$ cat config.mk
export PLATFORM = ihp-sg13g2
export DESIGN_NAME = servo_sequencer
export DESIGN_NICKNAME = d
export VERILOG_FILES = /design/src/rtl/servo_sequencer.sv
export SDC_FILE = /design/constraint.sdc
export NUM_CORES = 1
export LEC_CHECK = 0
export ABC_CLOCK_PERIOD_IN_PS = 1300
export BUFFER_PORTS_ARGS = -buffer_cell sg13g2_buf_4
export CAP_MARGIN = 20
export CORE_UTILIZATION = 25
export DETAILED_ROUTE_END_ITERATION = 12
export HOLD_SLACK_MARGIN = 0.03
export PLACE_DENSITY = 0.38
export REMOVE_ABC_BUFFERS = 1
export SYNTH_ARGS = -nofsm -noshare
export SYNTH_HDL_FRONTEND = slang
export SYNTH_SLANG_ARGS = --single-unit
$ cat constraint.sdc
create_clock -name clk -period 1.3 [get_ports clk]
set_input_delay 0.13 -clock clk [delete_from_list [all_inputs] [get_ports clk]]
set_output_delay 0.13 -clock clk [all_outputs]
set_load 0.01 [all_outputs]
$ cat src/rtl/servo_sequencer.sv
// Timed motion-profile controller driving the pulso speed select:
// RUN at a latched speed, optional PAUSE, repeated a programmed number of times.
module servo_sequencer #(
    parameter int TICK_CYCLES = 50_000_000
) (
    input  logic       clk,
    input  logic       rst_n,
    input  logic       start,
    input  logic       abort,
    input  logic [1:0] run_sel,
    input  logic [3:0] run_time,
    input  logic [3:0] stop_time,
    input  logic [3:0] repeat_cnt,
    output logic [1:0] sel,
    output logic       busy,
    output logic       done
);

    localparam int TW = (TICK_CYCLES > 1) ? $clog2(TICK_CYCLES) : 1;
    localparam logic [TW-1:0] TICK_LAST = TW'(TICK_CYCLES - 1);
    localparam logic [1:0] SEL_STOP = 2'd3;

    typedef enum logic [1:0] {IDLE, RUN, PAUSE, FINISH} state_t;

    state_t        state_q, state_d;
    logic [TW-1:0] tick_q, tick_d;
    logic [3:0]    sec_q, sec_d;
    logic [3:0]    rep_q, rep_d;
    logic [1:0]    cfg_sel_q, cfg_sel_d;
    logic [3:0]    cfg_run_q, cfg_run_d;
    logic [3:0]    cfg_stop_q, cfg_stop_d;
    logic [3:0]    cfg_rep_q, cfg_rep_d;
    logic [1:0]    sel_q, sel_d;
    logic          busy_q, busy_d;
    logic          done_q, done_d;
    logic          tick_wrap;
    logic [3:0]    sec_inc;
    logic [3:0]    rep_inc;

    always_comb begin
        state_d    = state_q;
        tick_d     = tick_q;
        sec_d      = sec_q;
        rep_d      = rep_q;
        cfg_sel_d  = cfg_sel_q;
        cfg_run_d  = cfg_run_q;
        cfg_stop_d = cfg_stop_q;
        cfg_rep_d  = cfg_rep_q;
        tick_wrap  = (tick_q == TICK_LAST);
        sec_inc    = sec_q + 4'd1;
        rep_inc    = rep_q + 4'd1;

        case (state_q)
            IDLE: begin
                if (start && !abort) begin
                    cfg_sel_d  = run_sel;
                    cfg_run_d  = run_time;
                    cfg_stop_d = stop_time;
                    cfg_rep_d  = repeat_cnt;
                    tick_d     = '0;
                    sec_d      = 4'd0;
                    rep_d      = 4'd0;
                    state_d    = (run_time == 4'd0) ? FINISH : RUN;
                end
            end
            RUN: begin
                if (abort) begin
                    state_d = IDLE;
                end else if (!tick_wrap) begin
                    tick_d = tick_q + TW'(1);
                end else begin
                    tick_d = '0;
                    sec_d  = sec_inc;
                    if (sec_inc == cfg_run_q) begin
                        sec_d = 4'd0;
                        rep_d = rep_inc;
                        // repeat_cnt of 0 never matches, so the counter just wraps
                        if (cfg_rep_q != 4'd0 && rep_inc == cfg_rep_q) begin
                            state_d = FINISH;
                        end else if (cfg_stop_q == 4'd0) begin
                            state_d = RUN;
                        end else begin
                            state_d = PAUSE;
                        end
                    end
                end
            end
            PAUSE: begin
                if (abort) begin
                    state_d = IDLE;
                end else if (!tick_wrap) begin
                    tick_d = tick_q + TW'(1);
                end else begin
                    tick_d = '0;
                    sec_d  = sec_inc;
                    if (sec_inc == cfg_stop_q) begin
                        sec_d   = 4'd0;
                        state_d = RUN;
                    end
                end
            end
            default: begin
                state_d = IDLE;
            end
        endcase

        // Outputs are registered from the next state so they line up with it
        sel_d  = (state_d == RUN) ? cfg_sel_d : SEL_STOP;
        busy_d = (state_d == RUN) || (state_d == PAUSE);
        done_d = (state_d == FINISH);
    end

    always_ff @(posedge clk or negedge rst_n) begin
        if (!rst_n) begin
            state_q    <= IDLE;
            tick_q     <= '0;
            sec_q      <= 4'd0;
            rep_q      <= 4'd0;
            cfg_sel_q  <= SEL_STOP;
            cfg_run_q  <= 4'd0;
            cfg_stop_q <= 4'd0;
            cfg_rep_q  <= 4'd0;
            sel_q      <= SEL_STOP;
            busy_q     <= 1'b0;
            done_q     <= 1'b0;
        end else begin
            state_q    <= state_d;
            tick_q     <= tick_d;
            sec_q      <= sec_d;
            rep_q      <= rep_d;
            cfg_sel_q  <= cfg_sel_d;
            cfg_run_q  <= cfg_run_d;
            cfg_stop_q <= cfg_stop_d;
            cfg_rep_q  <= cfg_rep_d;
            sel_q      <= sel_d;
            busy_q     <= busy_d;
            done_q     <= done_d;
        end
    end

    assign sel  = sel_q;
    assign busy = busy_q;
    assign done = done_q;

endmodule

# Word level (Yosys, flattened, before mapping)
# Cells that the tools add are included.
# Widths: inputs -> output; s select.
[word_totals]
elab_cells = 76
input_bits = 18
regBits = 54
output_inout_bits = 4
[op_classes]
n_eq_ne = 16
add_sub_neg = 3
reduce_logical = 16
n_mux = 30
[ops]
columns = ["operator", "n"]
rows = [
  ["$mux 26", 3],
  ["$pmux 26 s2", 1],
  ["$mux 4", 10],
  ["$add 26x1->26 const B", 1],
  ["$eq 26x26->1 const B", 1],
  ["$mux 2", 13],
  ["$ne 2x2->1 const B", 7],
  ["$eq 4x4->1", 3],
  ["$pmux 4 s3", 1],
  ["$add 4x1->4 const B", 2],
  ["$logic_not 4->1", 2],
  ["$pmux 4 s2", 1],
  ["$eq 2x2->1 const B", 3],
  ["$pmux 2 s3", 1],
  ["$reduce_and 6->1", 1],
  ["$reduce_and 5->1", 1],
  ["$eq 2x1->1 const B", 2],
  ["$reduce_bool 2->1", 2],
  ["$reduce_bool 4->1", 1],
  ["$reduce_and 3->1", 1],
  ["$reduce_bool 3->1", 1],
  ["$logic_and 1x1->1", 2],
  ["$logic_not 2->1", 1],
  ["$reduce_and 2->1", 1],
  ["3 further kinds", 3],
]

# Logic depth before layout (Yosys ltp)
# Gate-level depths: netlist of the first run.
[depth]
ltp_word = 10
mapped_depth = 9
mapped_depth_nobuf = 7

# Worst setup path before layout of the first run
# No wires, ideal clock.
[synth_path]
path_type = "reg-to-reg"
startpoint = "reg tick_q[13]"
endpoint = "reg sec_q[3]"
n_path_buf = 1
path_stages_with_launch = 9
t_arrival_ps = 1271
t_required_ps = 1183
setup_ps = 117
path_slack_ps = -88
period_less_slack_ps = 1388
path_cell_list = "dfrbpq_1 > and4_1 > and3_1 > nand4_1 > a21o_1 > buf_4 > or3_1 > a21oi_1 > a21o_1"
[synth_via]
elab_chain_len = 3
elab_cells_between_ends = 4
cone_classes = "eq/ne (3); reduce/logical (1)"
[synth_lines]
columns = ["element", "line", "source"]
rows = [
  ["from (decl)", "26", "logic [TW-1:0] tick_q, tick_d;"],
  ["from (signal assigned)", "128", "tick_q <= tick_d;"],
  ["$eq 26x26->1 *", "49", "tick_wrap = (tick_q == TICK_LAST);"],
  ["$ne 2x2->1 (no source line)", "n/a", ""],
  ["$reduce_and 6->1 (no source line) *", "n/a", ""],
  ["to (signal assigned)", "117", "sec_q <= 4'd0;"],
  ["to (signal assigned)", "129", "sec_q <= sec_d;"],
  ["to (decl)", "27", "logic [3:0] sec_q, sec_d;"],
]
# Mark *: on every way between the ends. The rest lies on a longest branch, timed or not.
# A chain may end at the register's enable or synchronous reset.

# Worst setup path in the final report of the first run
[layout_path]
startpoint = "reg tick_q[19]"
endpoint = "reg done_q, in the netlist done"
[layout_via]
elab_chain_len = 5
elab_cells_between_ends = 7
cone_classes = "eq/ne (2); mux (5)"
[layout_lines]
columns = ["element", "line", "source"]
rows = [
  ["$eq 26x26->1 *", "49", ""],
  ["$mux 2, on equally long branches", "91, 69", ""],
  ["$mux 2, on equally long branches", "89, 67", ""],
  ["$pmux 2 s3 *", "53", "case (state_q)"],
  ["via state_d[1]", "25", "state_t state_q, state_d;"],
  ["$eq 2x2->1 *", "110", "done_d = (state_d == FINISH);"],
  ["via done_d", "35", "logic done_q, done_d;"],
  ["to (signal assigned)", "137", "done_q <= done_d;"],
  ["to (decl)", "35", ""],
]
# The timed path passes the listed nets; every way through them passes the cells marked *.

==> results of run 1 <==
## routing by layer
metal	routed length, um	share of wire (%)	vias up
Metal1	-	-	1495
Metal2	5749	52	1195
Metal3	5304	48	17
Metal5	0	0	-
Metal4	61	0.55	0
## power by group through the flow
stage                     clock network (mW)  logic, mW  registers (mW)
after floorplan                            0      0.491            2.68
after global placement                     0      0.890            2.68
after detailed placement                   0      0.899            2.68
after CTS                              0.974      0.910            2.66
after global routing                    1.03       1.07            2.68
final                                  0.948      0.962            2.66
## cell usage after synthesis
master	instances	share of area, %
buf_4	1	0.27
nor4_1	5	1.0
dfrbpq_1	54	50
buf_1	7	0.95
a21o_1	10	2.4
or2_1	4	0.68
buf_2	1	0.17
or3_1	1	0.24
inv_1	12	1.2
and2_1	9	1.5
nand3_1	17	2.9
xnor2_1	4	1.1
or4_1	5	1.4
and2_2	1	0.20
a21oi_1	13	2.2
mux2_1	13	4.4
and4_1	4	1.1
xor2_1	10	2.7
nor3_2	4	1.2
a22oi_1	2	0.41
nor3_1	9	1.5
nand2_1	36	4.9
nor2_2	1	0.20
o21ai_1	40	6.8
nor2_1	23	3.1
nor2b_1	14	2.4
and3_1	5	1.2
nand4_1	7	1.4
nand2b_1	6	1.0
nor4_2	1	0.41
nand3b_1	5	1.2
## logic make-up (layout without fill, tap and decap cells)
| group | Yosys count | in the layout | share of synthesized area (%) |
|---|---|---|---|
| muxes | 13 | 13 | 4.428 |
| AOI/OAI and AO/OA | 65 | 65 | 11.82 |
| DFF | 54 | 54 | 49.66 |
| and+or+nand+nor | 157 | 157 | 27.66 |
| buffers and inverters | 21 | 178 | 2.623 |
| xor gates and xnor gates | 14 | 14 | 3.815 |
## final timing paths
path,startpoint,end,slack (ns),cells after the start
max in group asynchronous,rst_n,tick_q[20],0.75,3
hold reg to reg,tick_q[23],tick_q[23],0.30,1
setup / recovery,tick_q[19],done,-0.06,9
min in group asynchronous,rst_n,tick_q[10],0.34,3
setup reg to reg,tick_q[19],done,-0.06,9
hold / removal,run_time[0],cfg_run_q[0],0.11,3
## layout make-up
cell class / count / share of cell area (%)
clock buffers: 9 / 3.026
clock inverters: 2 / 0.1552
inverters: 12 / 0.9310
multi-input cells: 249 / 37.63
flip-flops and latches: 54 / 37.81
repair buffers: 155 / 20.46
## registers in the layout, summed over array words and instances, names as in the netlist
name and flops:
state_q 2, cfg_sel_q 2, done 1, sel 2, cfg_stop_q 4, cfg_run_q 4, busy 1, cfg_rep_q 4
sec_q 4, rep_q 4, tick_q 26
## timing repair
action	in CTS	in global routing
cloned	0	0
pin swaps	12	41
gates resized for setup	7	37
hold buffers	0	0
endpoints found under the setup margin	29	42
setup buffers	14	17
## tightest hold or removal path: stages
cell and delay, ns:
buf_4 0.06, nand2_1 0.03, o21ai_1 0.04
==> impl_metrics.toml, run 1 <==
[logic_synthesis]
post_synth_instance_area_um2 = 5327
postSynthCellCount = 324
seq_area_frac_synth_pct = 49.66
ys.warnings.count = 1
postSynthAreaPerCell_um2 = 16.44
count_of_distinct_cell_types_in_the_synthesized_netlist = 31
postSynthRegisterBits = 54

[critical_path]
cp-start-kind = "register"
critical_path_class = "register to register"
critical_path.most_common_cell = "buf_4"
cell_family_contributing_the_most_delay_on_the_critical_path = "simple AND/OR/NAND/NOR gates"
path_buf_inv = 2
crit_required_ns = 1.37
cp-end-kind = "register"
critical_path_cell_sequence = "and3_1, and3_2, nand4_1, buf_4, or4_1, a21o_1, nand3_1, buf_4, and2_1"
worst-path-max-fanout = 5
crit_path_max_incr_delay_ns = 0.18
cp_slowest_cell = "dfrbpq_1"
crit_arrival_ns = 1.43

[hold_path]
min_path_type = "primary input to register"

[clock_network]
cts-root-to-sink-buffers = 2
cts_htree_levels = 3
clock-root-buffer = "buf_8"
worstSkewPairLatency_ns = 0.18
cts-buffers-inserted = 9
cts_tree = "done"
cts.reportedPaths.clkPinSlew_ns = 0.03
cts_sinks = 54

[place]
port_buffer_cells = 21
pre_cts_ws_ns = -0.09726
dpl_cell_area_um2 = 6456
place_inst = 451
dp_hpwl_mm = 8.612
globalplace.congestion = 0.4803

[layout]
final-seq-area_um2 = 2653
multi_input_area_um2 = 2640
fill_cells = 1406
final-instance-count-excl-fill = 481
n_antenna_cell = 0
final_net_count = 499
layout.core_utilization_pct = 33.59
most_used_cells_in_the_layout_excluding_fill_and_tap_cells = "buf_1 (109), dfrbpq_1 (50), o21ai_1 (40)"
drive_above_1_share_pct = 19.13
synthToLayoutAreaGrowth_pct = 31.71
design_area_um2 = 7016
final_common_cell = "buf_1"

[grt]
grt_util_all_layers_pct = 4.644
grt_use_metal4_pct = 0
global_route.overflow_total = 0
grt_pass1_wl_mm = 17.50
busiest_layer = "Metal2"
grt_pass1_vias = 2848
grt.metal3_usage_pct = 8.079
initial_antenna_violation_count = 0
largest_net_degree_at_the_start_of_global_routing = 9
grt.metal2_usage_pct = 10.76

[detailed_routing]
routedWlPerCell_um = 23.11
detail_route.drc_violations = 0
num_vias = 2707
firstDrtPassIters = 4
first_iter_violations = 86
vias_per_cell = 5.628
drt_wl_total_mm = 11.11
ant_nets = 0

[sta]
max_freq_ghz = 0.7332
grt_setup_unrepaired = "yes"
final.period_utilization_pct = 104.9
slew_viol_final = 0
drv_fanout = 0
timing.slew.headroom_pct = 89.57
fin_ws_ns = -0.06383
setup_total_negative_slack_ns = -0.3060
max_slew.worst_pin.slew_ns = 0.2614
period_minus_slack_ns = 1.364
timing.final.hold_violations = 0
fin_worst_skew_ns = 0.004197
final.hold.worst_slack_ns = 0.1130
setup_viol_count_final = 10

[flow_run]
drv.max_cap_violation_count = 0

[power_and_ir_drop]
report.power.total_mw = 4.573
p_seq_share_pct = 58.2
power_switching_mw = 0.9979
share_of_total_power_in_the_clock_network_pct = 20.7
total_leakage_power_nw = 895.3
comb_power_share_pct = 21.0
ir_drop_worst_vdd_v = 0.01159
cell_internal_power_mw = 3.574
power.density_nw_per_um2 = 651.7
netSwitchingFraction_pct = 21.82

[outcome]
violations = "setup timing"
run_status = "finished with violations"

[floorplanning]
nWellTaps = 0
floorplan.initialDensity_pct = 25.50
dieHeight_um = 181.0
core_region_area_um2 = 20890
chipWidth_um = 181.0
fp.dieArea_um2 = 32750
rows = 38
io_pins = 22
No activity file was read; power rests on OpenSTA's default activity.
==> run 2: changes to the inputs <==
==> constraint.sdc (replaced) <==
create_clock -name clk -period 1.3 [get_ports clk]
set_input_delay 0 -clock clk [delete_from_list [all_inputs] [get_ports clk]]
set_output_delay 0 -clock clk [all_outputs]
set_load 0.01 [all_outputs]
==> run 2 against run 1 <==
Effect of this change: the run still ends with setup timing unresolved; worst hold slack worse by 0.031 ns; cell area is 3.6% higher; largest cell class unchanged; sequential power hardly changed; combinational power is 2.4% higher; cell count is 3.7% higher; register-to-register slack worse by 0.08 ns; highest routed layer unchanged; critical endpoint is now busy; core utilization is 1.2 points higher; sequential share of layout area is 1.2 points lower; via count is 3.0% higher; first-iteration DRC count is 10% lower; fmax is 5.4% lower; routed wire length is 2.4% higher.
==> impl_metrics.toml, run 2 (synthesis gave the netlist of run 1 again) <==
[layout]
synthToLayoutAreaGrowth_pct = 36.44
final_net_count = 517
final_common_cell = "buf_1"
fill_cells = 1358
layout.core_utilization_pct = 34.79
final-instance-count-excl-fill = 499
drive_above_1_share_pct = 20.24
regMostFlops = "tick_q"
most_used_cells_in_the_layout_excluding_fill_and_tap_cells = "buf_1 (109), dfrbpq_1 (47), o21ai_1 (40)"
max_reg_flops = 26
n_antenna_cell = 0

[hold_path]
hold_path_startpoint = "run_sel[0]"
min_path_type = "primary input to register"

[sta]
timing.slew.headroom_pct = 88.49
timing.final.hold_violations = 0
slew_viol_final = 0
final.period_utilization_pct = 110.9
final.hold.worst_slack_ns = 0.08176
max_slew.worst_pin.slew_ns = 0.2887
fin_ws_ns = -0.1414
drv_fanout = 0
grt_setup_unrepaired = "yes"
setup_viol_count_final = 24
fin_worst_skew_ns = 0.002400
max_freq_ghz = 0.6938
period_minus_slack_ns = 1.441

[critical_path]
worst-path-stages = 9
critical_path_class = "register to register"
cp_slowest_cell = "dfrbpq_2"
path_buf_inv = 2
capture_point_of_the_worst_path = "busy"
crit_arrival_ns = 1.49
r2r.worst_path.cells = 9
crit_required_ns = 1.35
cp-end-kind = "register"
worst-path-max-fanout = 5
critical_path_cell_sequence = "and4_1, and3_1, nand4_1, buf_8, or4_1, a21o_1, nand3_1, buf_2, a21oi_1"
crit_path_max_incr_delay_ns = 0.19
setup.reg_to_reg.worst_slack_ns = -0.14
reg2reg_to = "busy"
cell_family_contributing_the_most_delay_on_the_critical_path = "simple AND/OR/NAND/NOR gates"
cp-start-kind = "register"
setup.worst_path.start = "tick_q[12]"
r2r-start = "tick_q[12]"

[clock_network]
cts_tree = "done"
cts-buffers-inserted = 9
cts_htree_levels = 3
clock-root-buffer = "buf_8"
cts-root-to-sink-buffers = 2
worstSkewPairLatency_ns = 0.18
cts_sinks = 54
cts.reportedPaths.clkPinSlew_ns = 0.03

[power_and_ir_drop]
power.density_nw_per_um2 = 631.3
report.power.total_mw = 4.589
total_leakage_power_nw = 892.9
ir_drop_worst_vdd_v = 0.01068

[detailed_routing]
vias_per_cell = 5.585
first_iter_violations = 77
drt_wl_total_mm = 11.38
ant_nets = 0
routedWlPerCell_um = 22.80
num_vias = 2787
firstDrtPassIters = 5
detail_route.drc_violations = 0

[place]
place_inst = 449
pre_cts_ws_ns = -0.1360
dp_hpwl_mm = 8.622
port_buffer_cells = 21
globalplace.congestion = 0.4763

[floorplanning]
io_pins = 22
floorplan.initialDensity_pct = 25.50
dieHeight_um = 181.0
core_region_area_um2 = 20890
rows = 38
nWellTaps = 0
fp.dieArea_um2 = 32750
chipWidth_um = 181.0

[flow_run]
drv.max_cap_violation_count = 0

[grt]
grt_pass1_vias = 2974
grt_util_all_layers_pct = 4.972
global_route.overflow_total = 0
initial_antenna_violation_count = 0
grt_pass1_wl_mm = 18.66
largest_net_degree_at_the_start_of_global_routing = 9

[outcome]
run_status = "finished with violations"
violations = "setup timing"
## run 2: changes by cell type in the layout (fill, tap and decap cells not counted), sizes merged
cell	previous run	this run
buf	164	169
dlygate4sd3	0	13
## run 2: worst reg2reg max path, stage delays in order, from the launching register on
cell      delay, ns
dfrbpq_2       0.19
and4_1         0.18
and3_1         0.15
nand4_1        0.16
buf_8          0.12
or4_1          0.16
a21o_1         0.12
nand3_1        0.05
buf_2          0.11
a21oi_1        0.08
## run 2: what timing repair did
item	CTS	global route
pin swaps	20	30
setup buffers	28	9
endpoints found under the hold margin	13	0
endpoints found under the setup margin	25	41
hold buffers	13	0
gates resized for setup	12	39
## run 2: worst min path at each step
stage                         to  depth (start not counted)
finish              cfg_sel_q[0]                          4
CTS                 cfg_sel_q[0]                          4
detailed placement  cfg_rep_q[0]                          3
global route        cfg_sel_q[0]                          4
global placement    cfg_rep_q[0]                          3
floorplan                   busy                          0
## run 2: cell type report
class / count / area [um2] / share of cell area (%)
Clock buffer: 9 / 212.3 / 2.921
Clock inverter: 2 / 10.89 / 0.1498
Inverter: 12 / 65.32 / 0.8987
Multi-Input combinational cell: 249 / 2654 / 36.52
Sequential cell: 54 / 2658 / 36.57
Timing Repair Buffer: 173 / 1667 / 22.94
## run 2: report_power, final
group          total [mW]  switching (mW)  internal, mW
combinational       0.985           0.473         0.512
clock               0.938           0.422         0.515
sequential           2.67           0.106          2.56
total                4.59            1.00          3.59
## run 2: through the flow
| stage | cell area [um2] | TNS (ns) |
|---|---|---|
| 6_report | 7268 | -1.999 |
| 2_1_floorplan | 5253 | -9.055 |
| 3_3_place_gp | 6452 | -1.842 |
| 5_1_grt | 7268 | -4.479 |
| 3_5_place_dp | 6452 | -1.756 |
| 4_1_cts | 7071 | -1.861 |
## run 2: routing by layer
metal | wire length, um | vias up | global-route usage [%] | part of all wire [%]
Metal1 | - | 1531 | - | -
Metal2 | 5900 | 1228 | 11.80 | 52
Metal3 | 5367 | 28 | 8.434 | 47
Metal4 | 110 | 0 | 0 | 0.97
Metal5 | 0 | - | 0 | 0
==> run 3: changes to the inputs <==
--- a/config.mk
+++ b/config.mk
@@ -8,10 +8,13 @@
 export ABC_CLOCK_PERIOD_IN_PS = 1300
 export BUFFER_PORTS_ARGS = -buffer_cell sg13g2_buf_4
 export CAP_MARGIN = 20
+export CELL_PAD_IN_SITES_DETAIL_PLACEMENT = 1
+export CELL_PAD_IN_SITES_GLOBAL_PLACEMENT = 2
 export CORE_UTILIZATION = 25
 export DETAILED_ROUTE_END_ITERATION = 12
 export HOLD_SLACK_MARGIN = 0.03
-export PLACE_DENSITY = 0.38
+export MAX_ROUTING_LAYER = Metal4
+export PLACE_DENSITY = 0.53
 export REMOVE_ABC_BUFFERS = 1
 export SYNTH_ARGS = -nofsm -noshare
 export SYNTH_HDL_FRONTEND = slang
==> run 3 against run 2 <==
Effect of this change: the run still ends with setup timing unresolved; sequential power is essentially flat; critical path depth did not move; clock skew rose by 0.00057 ns; sequential cell count stayed put; critical endpoint is now done; global-route usage increased by 2.3 points; clock-buffer cell count stayed put; die area is the same; critical path type unchanged; non-clock buffer count increased by 3; register-to-register slack gained 0.04 ns; routed wire length up 9.0%; combinational power is 9.6% higher.
==> impl_metrics.toml, run 3 (synthesis gave the netlist of run 1 again) <==
[place]
pre_cts_ws_ns = -0.1498
dp_hpwl_mm = 9.246
place_inst = 451
globalplace.congestion = 0.5762
port_buffer_cells = 21
dpl_cell_area_um2 = 6474

[floorplanning]
fp.dieArea_um2 = 32750
floorplan.initialDensity_pct = 25.50
rows = 38
io_pins = 22
core_region_area_um2 = 20890
nWellTaps = 0
chipWidth_um = 181.0
dieHeight_um = 181.0

[critical_path]
cp_slowest_cell = "dfrbpq_1"
worst-path-max-fanout = 6
critical_path_class = "register to register"
crit_required_ns = 1.36
cp-start-kind = "register"
crit_arrival_ns = 1.46
crit_path_max_incr_delay_ns = 0.18
cp-end-kind = "register"
critical_path_cell_sequence = "and4_1, and3_2, nand4_1, buf_8, or4_1, a21o_1, nand3_1, buf_4, and2_1"

[outcome]
run_status = "finished with violations"
violations = "setup timing"

[power_and_ir_drop]
p_seq_share_pct = 56.8
power_switching_mw = 1.034
total_leakage_power_nw = 840.8
report.power.total_mw = 4.672
netSwitchingFraction_pct = 22.14
comb_power_share_pct = 23.0
power.density_nw_per_um2 = 633.2
share_of_total_power_in_the_clock_network_pct = 20.2
cell_internal_power_mw = 3.637
ir_drop_worst_vdd_v = 0.003636

[layout]
design_area_um2 = 7379
final-instance-count-excl-fill = 502
regMostFlops = "tick_q"
n_antenna_cell = 0
synthToLayoutAreaGrowth_pct = 38.52
fill_cells = 1515
final_net_count = 520
max_reg_flops = 26
drive_above_1_share_pct = 22.31
most_used_cells_in_the_layout_excluding_fill_and_tap_cells = "buf_1 (108), dfrbpq_1 (46), o21ai_1 (40)"
final_common_cell = "buf_1"

[grt]
initial_antenna_violation_count = 0
grt_use_metal4_pct = 0
grt_util_all_layers_pct = 7.263
global_route.overflow_total = 0
busiest_layer = "Metal2"
grt_pass1_vias = 3160
grt.metal3_usage_pct = 8.873
grt_pass1_wl_mm = 19.86
largest_net_degree_at_the_start_of_global_routing = 9
grt.metal2_usage_pct = 12.42

[detailed_routing]
ant_nets = 0
num_vias = 2858
vias_per_cell = 5.693
firstDrtPassIters = 4
routedWlPerCell_um = 24.70
first_iter_violations = 101
detail_route.drc_violations = 0
drt_wl_total_mm = 12.40

[sta]
fin_ws_ns = -0.1032
timing.slew.headroom_pct = 85.66
max_freq_ghz = 0.7127
timing.final.hold_violations = 0
grt_setup_unrepaired = "yes"
setup_total_negative_slack_ns = -0.8889
drv_fanout = 0
slew_viol_final = 0
fin_worst_skew_ns = 0.002970
setup_viol_count_final = 16
final.period_utilization_pct = 107.9
period_minus_slack_ns = 1.403
max_slew.worst_pin.slew_ns = 0.3596

[clock_network]
worstSkewPairLatency_ns = 0.18
cts_sinks = 54
cts.reportedPaths.clkPinSlew_ns = 0.03
cts_tree = "done"
clock-root-buffer = "buf_8"
cts-root-to-sink-buffers = 2
cts_htree_levels = 3
cts-buffers-inserted = 9

[hold_path]
min_path_type = "primary input to async pin"

[flow_run]
drv.max_cap_violation_count = 0
==> run 3: cell count changes in the layout (fill, tap and decap cells not counted), moves of 2 or more <==
cell | previous run | this run
nor2b_1 | 11 | 9
a21oi_2 | 2 | 7
buf_8 | 15 | 13
a21oi_1 | 11 | 6
buf_4 | 21 | 26
nor3_1 | 4 | 6
buf_16 | 0 | 2
nor3_2 | 9 | 7
nor2b_2 | 3 | 5
==> run 3: path summary, 6_finish.rpt <==
check | startpoint | end | slack [ns] | depth (start not counted)
min in group clk | run_sel[0] | cfg_sel_q[0] | 0.09 | 4
worst max register to register | tick_q[12] | done | -0.10 | 9
max in group asynchronous | rst_n | sec_q[2] | 0.79 | 3
worst min register to register | tick_q[25] | tick_q[25] | 0.30 | 1
worst max-delay path | tick_q[12] | done | -0.10 | 9
worst min-delay path | rst_n | tick_q[3] | 0.04 | 1
==> run 3: timing repair <==
action | in CTS | in global routing
setup buffers | 22 | 23
pin swaps | 16 | 44
endpoints found under the setup margin | 35 | 44
hold endpoints to repair | 12 | 0
resized for setup | 22 | 43
hold buffers | 12 | 0
==> run 3: layout make-up <==
cell class	instances	area [um2]	share of cell area, %
Inverter	12	65.32	0.8852
Clock inverter	2	10.89	0.1475
Multi-Input combinational cell	249	2671	36.19
Sequential cell	54	2660	36.05
Clock buffer	9	212.3	2.877
Timing Repair Buffer	176	1760	23.85
==> run 3: through the flow <==
step           utilization (%)  hold WS, ns
3_3_place_gp             30.99       0.1631
2_1_floorplan                -      0.09557
5_1_grt                  35.32      0.03770
4_1_cts                  34.24      0.03847
6_report                 35.32      0.04100
3_5_place_dp             30.99       0.1648
==> run 3: routing by layer <==
metal | vias up | routed length, um
Metal1 | 1546 | -
Metal2 | 1299 | 6611
Metal3 | 13 | 5739
Metal4 | 0 | 50
Metal5 | - | 0
==> run 3: power by group through the flow <==
stage                     logic (mW)  clock network (mW)  registers (mW)
after detailed placement       0.936                   0            2.67
after CTS                       1.02               0.980            2.65
after floorplan                0.491                   0            2.68
after global routing            1.21                1.04            2.67
after global placement         0.923                   0            2.67
final                           1.08               0.944            2.65
==> run 3: critical path, delay by kind of cell (launching register included) <==
kind                   cells  cell delay [ns]
flip-flops                 1             0.18
AND/OR/NAND/NOR            6             0.76
AO/OA/AOI/OAI              1             0.11
buffers and inverters      2             0.24
